<file path="src/rtl/chess_timer_pkg.sv">
// Shared definitions for the chess timer: state encodings decoded by the display
// driver and default clock/time widths.
package chess_timer_pkg;

  localparam int unsigned CLK_HZ_DEF = 50_000_000;
  localparam int unsigned TIME_W_DEF = 10;
  localparam int unsigned STATE_W    = 3;

  localparam logic [STATE_W-1:0] STATE_IDLE   = 3'd0;
  localparam logic [STATE_W-1:0] STATE_RUN1   = 3'd1;
  localparam logic [STATE_W-1:0] STATE_RUN2   = 3'd2;
  localparam logic [STATE_W-1:0] STATE_PAUSED = 3'd3;
  localparam logic [STATE_W-1:0] STATE_FLAG   = 3'd4;

  typedef enum logic [STATE_W-1:0] {
    ST_IDLE   = STATE_IDLE,
    ST_RUN1   = STATE_RUN1,
    ST_RUN2   = STATE_RUN2,
    ST_PAUSED = STATE_PAUSED,
    ST_FLAG   = STATE_FLAG
  } state_e;

endpackage

</file>
<file path="src/rtl/chess_clock_scheduler_if.sv">
// Button/pause inputs and time/status outputs between the board, the scheduler
// and the display driver.
interface chess_clock_scheduler_if #(
  parameter int unsigned TIME_W = 10
);

  logic [1:0]        buttons;
  logic              pause;
  logic [TIME_W-1:0] time_1;
  logic [TIME_W-1:0] time_2;
  logic [1:0]        active;
  logic [1:0]        flag;
  logic [2:0]        state_disp;
  logic              tick;

  modport master (
    output buttons, pause,
    input  time_1, time_2, active, flag, state_disp, tick
  );

  modport slave (
    input  buttons, pause,
    output time_1, time_2, active, flag, state_disp, tick
  );

endinterface

</file>
<file path="src/rtl/tick_prescaler.sv">
// Divides the system clock down to a one-second tick; holds its count while not
// running so a pause keeps the partial second.
module tick_prescaler
  import chess_timer_pkg::*;
#(
  parameter int unsigned CLK_HZ = CLK_HZ_DEF
) (
  input  logic clk,
  input  logic reset,
  input  logic run,
  input  logic clear,
  output logic tick
);

  localparam int unsigned    CNT_W = (CLK_HZ > 1) ? $clog2(CLK_HZ) : 1;
  localparam logic [CNT_W-1:0] TERM = CNT_W'(CLK_HZ - 1);

  logic [CNT_W-1:0] cnt_q;
  logic [CNT_W-1:0] cnt_d;

  // Next count: clear wins over run, terminal count wraps and fires the tick.
  always_comb begin
    cnt_d = cnt_q;
    tick  = 1'b0;
    if (clear) begin
      cnt_d = '0;
    end else if (run) begin
      if (cnt_q == TERM) begin
        cnt_d = '0;
        tick  = 1'b1;
      end else begin
        cnt_d = cnt_q + CNT_W'(1);
      end
    end else begin
      cnt_d = cnt_q;
    end
  end

  // Count register.
  always_ff @(posedge clk or negedge reset) begin
    if (!reset) begin
      cnt_q <= '0;
    end else begin
      cnt_q <= cnt_d;
    end
  end

endmodule

</file>
<file path="src/rtl/chess_clock_scheduler.sv">
// Two-player chess clock controller: button edge detection, run/pause/flag FSM,
// Fischer increment and per-second decrement of both players' remaining time.
module chess_clock_scheduler
  import chess_timer_pkg::*;
#(
  parameter int unsigned CLK_HZ    = CLK_HZ_DEF,
  parameter int unsigned TIME_W    = TIME_W_DEF,
  parameter int unsigned START_SEC = 300,
  parameter int unsigned INC_SEC   = 2
) (
  input logic                    clk,
  input logic                    reset,
  chess_clock_scheduler_if.slave bus
);

  localparam logic [TIME_W-1:0] START_V = TIME_W'(START_SEC);
  localparam logic [TIME_W-1:0] INC_V   = TIME_W'(INC_SEC);
  localparam logic [TIME_W-1:0] ONE_V   = TIME_W'(1);
  localparam logic [TIME_W-1:0] MAX_V   = {TIME_W{1'b1}};

  function automatic logic [TIME_W-1:0] sat_inc(input logic [TIME_W-1:0] v);
    logic [TIME_W:0] sum;
    sum = {1'b0, v} + {1'b0, INC_V};
    if (sum[TIME_W]) begin
      sat_inc = MAX_V;
    end else begin
      sat_inc = sum[TIME_W-1:0];
    end
  endfunction

  state_e            state_q, state_d;
  logic              paused_p1_q, paused_p1_d;
  logic [1:0]        btn_q;
  logic [TIME_W-1:0] time1_q, time1_d;
  logic [TIME_W-1:0] time2_q, time2_d;
  logic [1:0]        flag_q, flag_d;
  logic [1:0]        active_q, active_d;
  logic              tick_q;

  logic [1:0] press_s;
  logic       running_s;
  logic       sw_to2_s;
  logic       sw_to1_s;
  logic       switch_s;
  logic       start_s;
  logic       run_s;
  logic       clear_s;
  logic       sec_tick_s;

  assign press_s   = bus.buttons & ~btn_q;
  assign running_s = (state_q == ST_RUN1) || (state_q == ST_RUN2);
  assign sw_to2_s  = (state_q == ST_RUN1) && (press_s == 2'b10);
  assign sw_to1_s  = (state_q == ST_RUN2) && (press_s == 2'b01);
  assign switch_s  = sw_to2_s || sw_to1_s;
  assign start_s   = (state_q == ST_IDLE) && ((press_s == 2'b01) || (press_s == 2'b10));
  // A switch or a pause in this cycle pre-empts the tick, so the prescaler must not advance.
  assign run_s     = running_s && !switch_s && !bus.pause;
  assign clear_s   = start_s || switch_s;

  tick_prescaler #(
    .CLK_HZ (CLK_HZ)
  ) u_prescaler (
    .clk   (clk),
    .reset (reset),
    .run   (run_s),
    .clear (clear_s),
    .tick  (sec_tick_s)
  );

  // Next state, time and flag: switch press > pause > tick.
  always_comb begin
    state_d     = state_q;
    paused_p1_d = paused_p1_q;
    time1_d     = time1_q;
    time2_d     = time2_q;
    flag_d      = flag_q;
    case (state_q)
      ST_IDLE: begin
        if (press_s == 2'b01) begin
          state_d = ST_RUN1;
        end else if (press_s == 2'b10) begin
          state_d = ST_RUN2;
        end else begin
          state_d = ST_IDLE;
        end
      end
      ST_RUN1: begin
        if (sw_to2_s) begin
          state_d = ST_RUN2;
          time1_d = sat_inc(time1_q);
        end else if (bus.pause) begin
          state_d     = ST_PAUSED;
          paused_p1_d = 1'b0;
        end else if (sec_tick_s) begin
          if (time1_q == ONE_V) begin
            state_d   = ST_FLAG;
            flag_d[0] = 1'b1;
            time1_d   = '0;
          end else begin
            time1_d = time1_q - ONE_V;
          end
        end else begin
          state_d = ST_RUN1;
        end
      end
      ST_RUN2: begin
        if (sw_to1_s) begin
          state_d = ST_RUN1;
          time2_d = sat_inc(time2_q);
        end else if (bus.pause) begin
          state_d     = ST_PAUSED;
          paused_p1_d = 1'b1;
        end else if (sec_tick_s) begin
          if (time2_q == ONE_V) begin
            state_d   = ST_FLAG;
            flag_d[1] = 1'b1;
            time2_d   = '0;
          end else begin
            time2_d = time2_q - ONE_V;
          end
        end else begin
          state_d = ST_RUN2;
        end
      end
      ST_PAUSED: begin
        if (!bus.pause) begin
          state_d = paused_p1_q ? ST_RUN2 : ST_RUN1;
        end else begin
          state_d = ST_PAUSED;
        end
      end
      ST_FLAG: begin
        state_d = ST_FLAG;
      end
      default: begin
        state_d = ST_IDLE;
      end
    endcase
  end

  // Running-clock indication derived from the next state so it lines up with state_disp.
  always_comb begin
    active_d = 2'b00;
    case (state_d)
      ST_RUN1: active_d = 2'b01;
      ST_RUN2: active_d = 2'b10;
      default: active_d = 2'b00;
    endcase
  end

  // State, time and output registers.
  always_ff @(posedge clk or negedge reset) begin
    if (!reset) begin
      state_q     <= ST_IDLE;
      paused_p1_q <= 1'b0;
      btn_q       <= 2'b00;
      time1_q     <= START_V;
      time2_q     <= START_V;
      flag_q      <= 2'b00;
      active_q    <= 2'b00;
      tick_q      <= 1'b0;
    end else begin
      state_q     <= state_d;
      paused_p1_q <= paused_p1_d;
      btn_q       <= bus.buttons;
      time1_q     <= time1_d;
      time2_q     <= time2_d;
      flag_q      <= flag_d;
      active_q    <= active_d;
      tick_q      <= sec_tick_s;
    end
  end

  assign bus.time_1     = time1_q;
  assign bus.time_2     = time2_q;
  assign bus.active     = active_q;
  assign bus.flag       = flag_q;
  assign bus.state_disp = state_q;
  assign bus.tick       = tick_q;

endmodule

</file>
<file path="src/flat_wrapper.sv">
// flat-port wrapper written by rule: the top's interface ports become plain ports
module chess_clock_scheduler_flat import chess_timer_pkg::*;
#(
  parameter int unsigned CLK_HZ    = CLK_HZ_DEF,
  parameter int unsigned TIME_W    = TIME_W_DEF,
  parameter int unsigned START_SEC = 300,
  parameter int unsigned INC_SEC   = 2
)
  (clk, reset, bus_buttons, bus_pause, bus_time_1, bus_time_2, bus_active, bus_flag, bus_state_disp, bus_tick);
  chess_clock_scheduler_if #(.TIME_W(TIME_W)) bus_i ();
  input logic clk;
  input logic reset;
  input wire logic [$bits(bus_i.buttons)-1:0] bus_buttons;
  input wire logic [$bits(bus_i.pause)-1:0] bus_pause;
  output wire logic [$bits(bus_i.time_1)-1:0] bus_time_1;
  output wire logic [$bits(bus_i.time_2)-1:0] bus_time_2;
  output wire logic [$bits(bus_i.active)-1:0] bus_active;
  output wire logic [$bits(bus_i.flag)-1:0] bus_flag;
  output wire logic [$bits(bus_i.state_disp)-1:0] bus_state_disp;
  output wire logic [$bits(bus_i.tick)-1:0] bus_tick;
  assign bus_i.buttons = bus_buttons;
  assign bus_i.pause = bus_pause;
  assign bus_time_1 = bus_i.time_1;
  assign bus_time_2 = bus_i.time_2;
  assign bus_active = bus_i.active;
  assign bus_flag = bus_i.flag;
  assign bus_state_disp = bus_i.state_disp;
  assign bus_tick = bus_i.tick;
  chess_clock_scheduler #(.CLK_HZ(CLK_HZ), .TIME_W(TIME_W), .START_SEC(START_SEC), .INC_SEC(INC_SEC)) u_core (.clk(clk), .reset(reset), .bus(bus_i));
endmodule
</file>
<file path="config.mk">
export PLATFORM = ihp-sg13g2
export DESIGN_NAME = chess_clock_scheduler_flat
export DESIGN_NICKNAME = d
export VERILOG_FILES = /design/src/rtl/chess_timer_pkg.sv /design/src/rtl/chess_clock_scheduler_if.sv /design/src/rtl/tick_prescaler.sv /design/src/rtl/chess_clock_scheduler.sv /design/src/flat_wrapper.sv
export SDC_FILE = /design/constraint.sdc
export NUM_CORES = 1
export LEC_CHECK = 0
export BUFFER_PORTS_ARGS = -buffer_cell sg13g2_buf_2
export CAP_MARGIN = 0
export CELL_PAD_IN_SITES_DETAIL_PLACEMENT = 1
export CELL_PAD_IN_SITES_GLOBAL_PLACEMENT = 1
export CORE_MARGIN = 17
export CORE_UTILIZATION = 51
export DETAILED_ROUTE_END_ITERATION = 10
export GPL_TIMING_DRIVEN = 0
export PLACE_DENSITY_LB_ADDON = 0.3
export SLEW_MARGIN = 5
export SYNTH_ARGS = -nofsm -noshare
export SYNTH_HDL_FRONTEND = slang
export SYNTH_SLANG_ARGS = --single-unit
</file>
<file path="constraint.sdc">
create_clock -name clk -period 2.3 [get_ports clk]
set_input_delay 0.345 -clock clk [delete_from_list [all_inputs] [get_ports clk]]
set_output_delay 0.345 -clock clk [all_outputs]
set_load 0.05 [all_outputs]
</file>
==> impl_metrics.json, run 1 <==
{
  "cts-resized-gates": 0,
  "io_pins": 33,
  "die_h_um": 147.4,
  "synth_cell_type_count": 38,
  "combPwrFrac": 0.293,
  "pwr_density_cell_mw_per_mm2": 473.5,
  "max_stage_delay_ns": 0.22,
  "switching_power_mw": 1.077,
  "setup_viol": 0,
  "slew_headroom": 0.8528,
  "nFillCells": 861,
  "worst_slew_pin_slew_ns": 0.3690,
  "syn_area_mm2": 0.006555,
  "first_pass_iters": 4,
  "cp_common_cell": "buf_1",
  "slew_violations": 0,
  "required_ns": 2.51,
  "layout.cells.most_common_list": "dfrbpq_1, nor2_1, inv_1, buf_1, buf_2",
  "drv_cap": 0,
  "finalClockSkew_ns": 0.008653,
  "drive_above_1_share": 0.1423,
  "grtUsagemetal3": 0.1250,
  "cts_setup_buffers": 0,
  "num_antenna_cells": 0,
  "cpMaxStageDelayCell": "buf_1",
  "cp-start-kind": "register",
  "clock_tree.root_cell": "buf_4",
  "ant_nets": 0,
  "rows": 29,
  "die_area_mm2": 0.02172,
  "critPathTopFamily": "buffers and inverters",
  "grt-ovfl-total": 0,
  "fin_crit_sh": 0.7616,
  "clock_path_buffers": 2,
  "seqPwrFrac": 0.466,
  "metal3_length_mm": 5.436,
  "postLayoutCoreUtil": 0.5988,
  "critPathKind": "register to register",
  "metal4_length_um": 403,
  "hold_violations": 0,
  "fin_crit_ns": 1.752,
  "status": "finished, violations left",
  "worstSetupEndpointType": "register",
  "rsz0062_at_grt": "false",
  "cts.hold.buffers_added": 0,
  "ff2ff_path_depth": 11,
  "yosysWarnings": 1,
  "vias": 3347,
  "synth_nets": 451,
  "dp_hpwl_mm": 10.37,
  "synth-seq-cells": 57,
  "power_mw": 3.506,
  "r2r_start": "u_core.bus.state_disp[0]$_DFF_PN0_",
  "drc": 0,
  "cp_num_buf_inv": 6,
  "violations": "fanout limit",
  "cp_max_fo": 8,
  "areaGrowthSynthToFinish_pct": 12.95,
  "regArea_mm2": 0.002792,
  "startpoint": "u_core.bus.state_disp[0]$_DFF_PN0_",
  "grt_max_degree": 17,
  "synth.largest_area_cell": "dfrbpq_1",
  "r2r_end": "u_core.u_prescaler.cnt_q[24]$_DFFE_PN0P_",
  "drt-total-wl_mm": 13.78,
  "wire_per_inst_um": 26.49,
  "insertion_delay_ns": 0.34,
  "crit_chain": "buf_4, buf_1, nor2_1, a22oi_1, buf_2, buf_1, buf_1, buf_1, nor2_1, xnor2_1, nor2_1",
  "antenna_found_initial": 0,
  "grt_pass1_wl_mm": 22.53,
  "numCtsBuffers": 17,
  "gp_congestion": 0.4488,
  "worstHoldEndpoint": "u_core.btn_q[1]$_DFF_PN0_",
  "leakage_nw": 293.8,
  "multi_input_area_mm2": 0.003266,
  "viasPerCell": 6.437,
  "drv_fanout": 1,
  "port_buffers": 31,
  "hp-start": "bus_buttons[1]",
  "fmax_mhz": 570.9,
  "busiest_layer": "Metal2",
  "pwr-share-clk": 0.241,
  "internal_power_mw": 2.429,
  "synth_top_area_share": 0.4260,
  "cp_data_arrival_time_ns": 1.96,
  "drt_iter0_drc": 181,
  "vdd_ir_drop_max_mv": 3.632,
  "path_clk_slew_ns": 0.03,
  "taps": 0,
  "core-area_mm2": 0.01237,
  "cts.sinks": 57,
  "avgSynthCellArea_um2": 14.70,
  "hold_path.class": "input port to register",
  "wl_metal2_mm": 7.936,
  "grtUsagemetal2": 0.2554,
  "die_w_um": 147.4,
  "htree_levels": 4,
  "metal4_usage": 0.002335,
  "synth_cells": 446,
  "cts_tree": "built",
  "grt_pass1_vias": 3406,
  "initial_core_util": 0.5302,
  "netlist_top_cells_area": "dfrbpq_1, nor2_1, xnor2_1",
  "final_common_cell": "dfrbpq_1",
  "hold-path-cell-count": 1,
  "seq_area_frac_synth": 0.4260,
  "grt_usage": 0.09164,
  "fin_nets": 520,
  "r2r_setup_slack_ns": 0.55,
  "fin_tns_setup_ns": 0,
  "switching_share": 0.3072
}
## synth_stat cells
| library cell | n |
|---|---|
| a21o_1 | 8 |
| a21oi_1 | 25 |
| buf_4 | 5 |
| buf_8 | 4 |
| buf_1 | 17 |
| nor2b_2 | 1 |
| nor2_1 | 54 |
| mux2_1 | 8 |
| nor4_2 | 2 |
| and3_1 | 2 |
| nand3_1 | 18 |
| inv_2 | 1 |
| a221oi_1 | 4 |
| and4_1 | 5 |
| a21oi_2 | 2 |
| a22oi_1 | 7 |
| inv_1 | 30 |
| or2_2 | 2 |
| or2_1 | 5 |
| nor2_2 | 1 |
| nand2b_1 | 27 |
| dfrbpq_1 | 57 |
| xor2_1 | 3 |
| buf_2 | 4 |
| and2_1 | 9 |
| or3_2 | 1 |
| xnor2_1 | 17 |
| or3_1 | 1 |
| nand3b_1 | 2 |
| nand2_1 | 28 |
| nand4_1 | 13 |
| nor3_2 | 2 |
| o21ai_1 | 23 |
| nor4_1 | 15 |
| or4_1 | 5 |
| nor3_1 | 24 |
| nand2b_2 | 1 |
| nor2b_1 | 13 |
## state kept, by name (all words and copies together) (netlist names)
| register | cells |
|---|---|
| u_core.btn_q | 2 |
| u_core.bus.active | 2 |
| u_core.bus.flag | 2 |
| u_core.bus.state_disp | 3 |
| u_core.bus.tick | 1 |
| u_core.bus.time_1 | 10 |
| u_core.bus.time_2 | 10 |
| u_core.paused_p1_q | 1 |
| u_core.u_prescaler.cnt_q | 26 |
## cell families (layout without fill, tap and decap cells)
| family | after synthesis | count (layout) | synth area share |
|---|---|---|---|
| xor gates and xnor gates | 20 | 20 | 0.04429 |
| AOI/OAI and AO/OA | 69 | 69 | 0.1068 |
| muxes | 8 | 8 | 0.02214 |
| buffers and inverters | 61 | 135 | 0.07584 |
| DFF | 57 | 57 | 0.4260 |
| and+or+nand+nor | 231 | 231 | 0.3250 |
## metal layers
metal   up-vias  part of all wire
Metal2     1552              0.58
Metal3       80              0.39
Metal5        -                 0
Metal1     1715                 -
Metal4        0             0.029
## final cells by class
class	count	share of cell area
Timing Repair Buffer	50	0.05660
Clock inverter	7	0.005146
Sequential cell	57	0.3771
Buffer	30	0.04411
Clock buffer	17	0.05293
Multi-Input combinational cell	328	0.4411
Inverter	31	0.02303
## power by group through the flow
stage | logic (mW) | clock network, mW | registers, mW
2_1_floorplan | 0.614 | 0 | 1.74
5_1_grt | 1.13 | 0.911 | 1.64
3_5_place_dp | 1.02 | 0 | 1.64
6_report | 1.03 | 0.846 | 1.63
3_3_place_gp | 0.953 | 0 | 1.64
4_1_cts | 1.04 | 0.857 | 1.63
## worst max path at each step
stage,slack [ns],cells after the start,endpoint
detailed placement,0.38,12,u_core.u_prescaler.cnt_q[24]$_DFFE_PN0P_
finish,0.55,11,u_core.u_prescaler.cnt_q[24]$_DFFE_PN0P_
global placement,0.68,9,u_core.u_prescaler.cnt_q[25]$_DFFE_PN0P_
CTS,0.54,11,u_core.u_prescaler.cnt_q[24]$_DFFE_PN0P_
floorplan,0.94,8,u_core.u_prescaler.cnt_q[10]$_DFFE_PN0P_
global route,0.35,11,u_core.u_prescaler.cnt_q[24]$_DFFE_PN0P_
## per-stage QoR
stage | setup slack [ns] | instances | cell area [um2] | hold slack, ns
global route | 0.3510 | 520 | 7405 | 0.06527
finish | 0.5482 | 520 | 7405 | 0.1097
CTS | 0.5357 | 520 | 7405 | 0.09863
global placement | 0.6768 | 477 | 6837 | 0.2744
detailed placement | 0.3838 | 496 | 6975 | 0.2781
floorplan | 0.9443 | 446 | 6555 | 0.2618
(Power assumes the default switching activity.)
==> run 2, diff against run 1 <==
- CORE_UTILIZATION: 51 -> 43
- clock period: 2.3 -> 1.5 ns (I/O delays scaled with it)
==> run 2 against run 1 <==
  * Via count up 5.3%
  * First-iteration DRC count down 2.8%
  * Total power up 58%
  * Sequential cell count unchanged
  * Critical path depth down 2
  * Sequential share of layout area down 2.6 points
  * The flow still finishes with violations (fanout limit)
  * Cell area up 8.1%
  * Clock-buffer cell count unchanged
  * Non-clock buffer count up 37
  * Largest cell class unchanged
  * Worst hold slack worse by 0.0041 ns
  * Combinational power up 68%
==> impl_metrics.json, run 2 (same netlist as run 1, synthesis figures left out) <==
{
  "core-area_mm2": 0.01486,
  "worst_slew_pin_slew_ns": 0.3068,
  "place_area_mm2": 0.006975,
  "num_antenna_cells": 0,
  "first_pass_iters": 4,
  "status": "finished, violations left",
  "seqPwrFrac": 0.452,
  "rsz0062_at_grt": "true",
  "taps": 0,
  "setup_ws_ns": 0.02368,
  "leakage_nw": 419.8,
  "numCtsBuffers": 17,
  "metal4_length_um": 273,
  "cp_max_fo": 8,
  "cts_tree": "built",
  "areaGrowthSynthToFinish_pct": 22.11,
  "postLayoutCoreUtil": 0.5386,
  "largest_reg_flops": 26,
  "gp_congestion": 0.4488,
  "setup_viol": 0,
  "crit_path_end": "u_core.bus.time_2[7]$_DFFE_PN0P_",
  "final_area_mm2": 0.008005,
  "pwr-share-clk": 0.236,
  "cp_num_buf_inv": 3,
  "die_w_um": 157.5,
  "dp_hpwl_mm": 10.54,
  "drt-total-wl_mm": 15.15,
  "r2r_end": "u_core.bus.time_2[7]$_DFFE_PN0P_",
  "rows": 32,
  "grt_usage": 0.08284,
  "drv_fanout": 1,
  "drive_above_1_share": 0.2172,
  "regArea_mm2": 0.002811,
  "insertion_delay_ns": 0.33,
  "r2r_start": "u_core.u_prescaler.cnt_q[6]$_DFFE_PN0P_",
  "port_buffers": 31,
  "drt_iter0_drc": 176,
  "switching_power_mw": 1.724,
  "power_mw": 5.555,
  "layout.cells.most_common_list": "buf_1, nor2_1, dfrbpq_1, buf_2, inv_1",
  "fmax_mhz": 677.4,
  "path_clk_slew_ns": 0.03,
  "max_stage_delay_ns": 0.20,
  "slew_headroom": 0.8776,
  "ff2ff_path_depth": 9,
  "combPwrFrac": 0.312,
  "io_pins": 33,
  "pre_cts_slack_ns": -0.3174,
  "vias": 3523,
  "die_area_mm2": 0.02480,
  "max_flop_register": "u_core.u_prescaler.cnt_q",
  "multi_input_area_mm2": 0.003398,
  "cpMaxStageDelayCell": "dfrbpq_2",
  "critPathTopFamily": "simple AND/OR/NAND/NOR gates",
  "clock_path_buffers": 2,
  "violations": "fanout limit",
  "viasPerCell": 6.325,
  "final_common_cell": "buf_1",
  "grt-ovfl-total": 0,
  "fin_crit_sh": 0.9842,
  "hold_path.class": "input port to register",
  "drc": 0,
  "die_h_um": 157.5,
  "cp_data_arrival_time_ns": 1.69,
  "startpoint": "u_core.u_prescaler.cnt_q[6]$_DFFE_PN0P_",
  "slew_violations": 0,
  "wl_metal2_mm": 8.847,
  "drv_cap": 0,
  "grt_max_degree": 17,
  "fin_crit_ns": 1.476,
  "vdd_ir_drop_max_mv": 6.015,
  "finalClockSkew_ns": 0.006214,
  "cp-start-kind": "register",
  "ant_nets": 0,
  "hold_violations": 0,
  "crit_chain": "nand4_1, buf_4, nor4_2, nand4_1, buf_4, buf_16, nor2_2, mux2_1, mux2_1",
  "cp_num_cells": 9,
  "internal_power_mw": 3.830,
  "antenna_found_initial": 0,
  "pwr_density_cell_mw_per_mm2": 693.9,
  "required_ns": 1.72,
  "htree_levels": 4,
  "initial_core_util": 0.4410,
  "switching_share": 0.3104,
  "fin_nets": 557,
  "worstSetupEndpointType": "register",
  "critPathKind": "register to register",
  "r2r_setup_slack_ns": 0.02,
  "grt_pass1_vias": 3580,
  "metal3_length_mm": 6.031,
  "cts.sinks": 57,
  "clock_tree.root_cell": "buf_4",
  "grt_pass1_wl_mm": 23.33,
  "wire_per_inst_um": 27.20,
  "nFillCells": 1014
}
## run 2: cell count changes in the layout (fill, tap and decap cells not counted), moves of 3 or more
cell	before	now
nor2_1	54	50
nor2_2	1	5
buf_4	6	10
dfrbpq_1	57	47
buf_1	36	53
nor3_1	24	21
buf_8	20	25
a21oi_2	2	5
nor4_1	15	9
buf_2	35	43
nor3_2	2	5
nor4_2	2	8
a21oi_1	25	22
dfrbpq_2	0	10
## run 2: layout make-up
class                           count  share of cell area
Multi-Input combinational cell    328              0.4245
Sequential cell                    57              0.3511
Timing Repair Buffer               90              0.1099
Clock buffer                       17             0.04896
Buffer                             27             0.03944
Inverter                           31             0.02131
Clock inverter                      7            0.004760
## run 2: power by group through the flow
stage | combinational (mW) | sequential (mW) | clock, mW
finish | 1.73 | 2.51 | 1.31
CTS | 1.60 | 2.51 | 1.33
floorplan | 0.942 | 2.66 | 0
global route | 1.88 | 2.53 | 1.41
detailed placement | 1.56 | 2.52 | 0
global placement | 1.47 | 2.52 | 0
## run 2: worst min path at each step
stage,startpoint,end,depth (start not counted)
after floorplan,bus_buttons[0],u_core.btn_q[0]$_DFF_PN0_,0
after global placement,u_core.bus.flag[0]$_DFFE_PN0P_,u_core.bus.flag[0]$_DFFE_PN0P_,1
after detailed placement,u_core.u_prescaler.cnt_q[14]$_DFFE_PN0P_,u_core.u_prescaler.cnt_q[14]$_DFFE_PN0P_,2
after CTS,bus_pause,u_core.paused_p1_q$_DFFE_PN0P_,3
after global routing,bus_pause,u_core.paused_p1_q$_DFFE_PN0P_,3
final,bus_pause,u_core.paused_p1_q$_DFFE_PN0P_,3
## run 2: tightest hold or removal path, stage by stage
cell and delay [ns]:
buf_1 0.07, nand3_1 0.04, a22oi_1 0.06
## run 2: routing by layer
metal   share of wire  global-route usage  vias to the layer above
Metal3           0.40              0.1217                       52
Metal2           0.58              0.2208                     1688
Metal5              0                   0                        -
Metal1              -                   -                     1783
Metal4          0.018                   0                        0
## run 2: repair_timing
item,in CTS,in global routing
pin swaps,6,21
endpoints found under the hold margin,2,0
setup endpoints to repair,37,43
setup buffers,9,29
resized for setup,14,38
hold buffers,2,0
## run 2: per-stage QoR
| step | std cells | setup TNS (ns) | hold WS (ns) |
|---|---|---|---|
| floorplan | 446 | 0 | 0.2572 |
| global placement | 477 | -0.1359 | 0.2724 |
| global route | 557 | -0.6964 | 0.08951 |
| finish | 557 | 0 | 0.1057 |
| CTS | 531 | -0.02542 | 0.09504 |
| detailed placement | 496 | -5.182 | 0.2761 |
==> run 3, diff against run 2 <==
- CORE_UTILIZATION: 43 -> 48
- TNS_END_PERCENT: default -> 20
- clock period: 1.5 -> 1.38 ns (I/O delays scaled with it)
==> run 3 against run 2 <==
  * The run ends with fanout limit, setup timing unresolved
  * Worst hold slack worse by 0.0061 ns
  * Sequential share of layout area fell by 0.66 points
  * Maximum frequency down 1.2%
  * Critical path depth increased by 2
  * First-iteration DRC count up 64%
  * Setup slack worse by 0.14 ns
  * Cell area grew 2.0%
  * Sequential cell count stayed put
  * Utilization grew 8.1 points
  * Total power up 11%
  * Sequential power rose by 8.4%
  * Clock-buffer cell count is the same
  * Critical endpoint is now u_core.u_prescaler.cnt_q[23]$_DFFE_PN0P_
  * Largest power group unchanged
  * Highest routed layer is now Metal5
==> impl_metrics.json, run 3 (same netlist as run 1, synthesis figures left out) <==
{
  "drt-total-wl_mm": 15.98,
  "rows": 30,
  "status": "finished, violations left",
  "largest_reg_flops": 26,
  "die_w_um": 150.9,
  "slew_violations": 0,
  "insertion_delay_ns": 0.33,
  "numCtsBuffers": 17,
  "port_buffers": 31,
  "gp_congestion": 0.4515,
  "required_ns": 1.59,
  "startpoint": "u_core.u_prescaler.cnt_q[21]$_DFFE_PN0P_",
  "hold_slack_ns": 0.09953,
  "antenna_found_initial": 0,
  "final_common_cell": "buf_1",
  "cp_max_fo": 8,
  "busiest_layer": "Metal2",
  "core-area_mm2": 0.01317,
  "place_area_mm2": 0.006967,
  "postLayoutCoreUtil": 0.6198,
  "taps": 0,
  "fin_nets": 562,
  "drt_iter0_drc": 289,
  "grtUsagemetal3": 0.1304,
  "drc": 0,
  "final_cells": 562,
  "grt_usage": 0.09376,
  "regArea_mm2": 0.002812,
  "hp-start": "bus_pause",
  "finalClockSkew_ns": 0.005588,
  "grt_pass1_vias": 3611,
  "drv_cap": 0,
  "worstHoldEndpoint": "u_core.paused_p1_q$_DFFE_PN0P_",
  "metal4_usage": 0.0008122,
  "cp_data_arrival_time_ns": 1.71,
  "first_pass_iters": 4,
  "max_flop_register": "u_core.u_prescaler.cnt_q",
  "initial_core_util": 0.4977,
  "r2r_setup_slack_ns": -0.11,
  "dp_hpwl_mm": 10.39,
  "cts.sinks": 57,
  "vias": 3644,
  "multi_input_area_mm2": 0.003467,
  "clock_tree.root_cell": "buf_4",
  "ff2ff_path_depth": 11,
  "cts_tree": "built",
  "final_area_mm2": 0.008165,
  "vdd_ir_drop_max_mv": 10.18,
  "grt_max_degree": 17,
  "leakage_nw": 303.2,
  "hold-path-cell-count": 3,
  "setup_viol": 28,
  "fin_crit_sh": 1.083,
  "htree_levels": 4,
  "grtUsagemetal2": 0.2585,
  "die_h_um": 150.9,
  "viasPerCell": 6.484,
  "io_pins": 33,
  "drv_fanout": 1,
  "areaGrowthSynthToFinish_pct": 24.55,
  "r2r_end": "u_core.u_prescaler.cnt_q[23]$_DFFE_PN0P_",
  "r2r_start": "u_core.u_prescaler.cnt_q[21]$_DFFE_PN0P_",
  "path_clk_slew_ns": 0.03,
  "worstSetupEndpointType": "register",
  "cp-start-kind": "register",
  "drive_above_1_share": 0.2473,
  "ant_nets": 0,
  "hold_path.class": "input port to register",
  "critPathKind": "register to register",
  "hold_violations": 0,
  "dpl.cell_count": 495,
  "fmax_mhz": 669.0,
  "fin_crit_ns": 1.495,
  "layout.cells.most_common_list": "buf_1, nor2_1, buf_2, dfrbpq_1, inv_1",
  "setup_ws_ns": -0.1147,
  "clock_path_buffers": 2,
  "die_area_mm2": 0.02276,
  "nFillCells": 893,
  "grt-ovfl-total": 0,
  "grt_pass1_wl_mm": 23.84,
  "fin_tns_setup_ns": -1.546,
  "num_antenna_cells": 0,
  "pwr_density_cell_mw_per_mm2": 756.2,
  "slew_headroom": 0.8920,
  "rsz0062_at_grt": "true",
  "violations": "fanout limit, setup timing",
  "worst_slew_pin_slew_ns": 0.2708,
  "wire_per_inst_um": 28.43
}
## run 3: changes by cell type in the layout (fill, tap and decap cells not counted), sizes merged
cell / before / now
buf: 132 / 137
## run 3: worst max path at each step
| stage | to | slack (ns) | cells after the start |
|---|---|---|---|
| 3_3_place_gp | u_core.bus.time_2[7]$_DFFE_PN0P_ | -0.15 | 7 |
| 6_report | u_core.u_prescaler.cnt_q[23]$_DFFE_PN0P_ | -0.11 | 11 |
| 2_1_floorplan | u_core.bus.time_2[7]$_DFFE_PN0P_ | 0.03 | 7 |
| 3_5_place_dp | u_core.bus.time_2[7]$_DFFE_PN0P_ | -0.40 | 8 |
| 5_1_grt | u_core.bus.active[1]$_DFF_PN0_ | -0.21 | 9 |
| 4_1_cts | u_core.bus.active[1]$_DFF_PN0_ | -0.09 | 9 |
## run 3: cell type report
| class | instances | area share |
|---|---|---|
| plain buffers | 29 | 0.04378 |
| clock buffers | 17 | 0.04800 |
| flip-flops and latches | 57 | 0.3444 |
| clock inverters | 7 | 0.004667 |
| inverters | 31 | 0.02089 |
| repair buffers | 93 | 0.1136 |
| multi-input cells | 328 | 0.4247 |
## run 3: critical path: stages, from the launching register on
cell and delay [ns]:
dfrbpq_1 0.18, nand4_1 0.11, buf_2 0.13, buf_8 0.09, or4_1 0.21, nor3_2 0.16
buf_1 0.13, nor2_1 0.04, buf_2 0.09, buf_8 0.09, a21oi_1 0.08, o21ai_1 0.07
## run 3: stage by stage
| stage | worst slack (ns) | power [mW] |
|---|---|---|
| floorplan | 0.02835 | 3.920 |
| global placement | -0.1549 | 4.329 |
| detailed placement | -0.3964 | 4.425 |
| CTS | -0.09381 | 5.988 |
| global route | -0.2145 | 6.434 |
| finish | -0.1147 | 6.174 |
## run 3: power breakdown
| group | internal (mW) | switching, mW | total (mW) |
|---|---|---|---|
| clock network | 0.887 | 0.530 | 1.42 |
| registers | 2.59 | 0.132 | 2.72 |
| logic | 0.770 | 1.26 | 2.03 |
| total | 4.25 | 1.92 | 6.17 |
## run 3: what timing repair did
action	4_1_cts	5_1_grt
pin swaps	17	26
endpoints found under the hold margin	2	0
endpoints found under the setup margin	47	50
setup buffers	27	15
gates resized for setup	40	38
hold buffers	2	0
## run 3: layer usage
metal,wire [um],vias to the layer above
Metal5,19,-
Metal4,422,4
Metal3,6124,93
Metal2,9412,1754
Metal1,-,1793
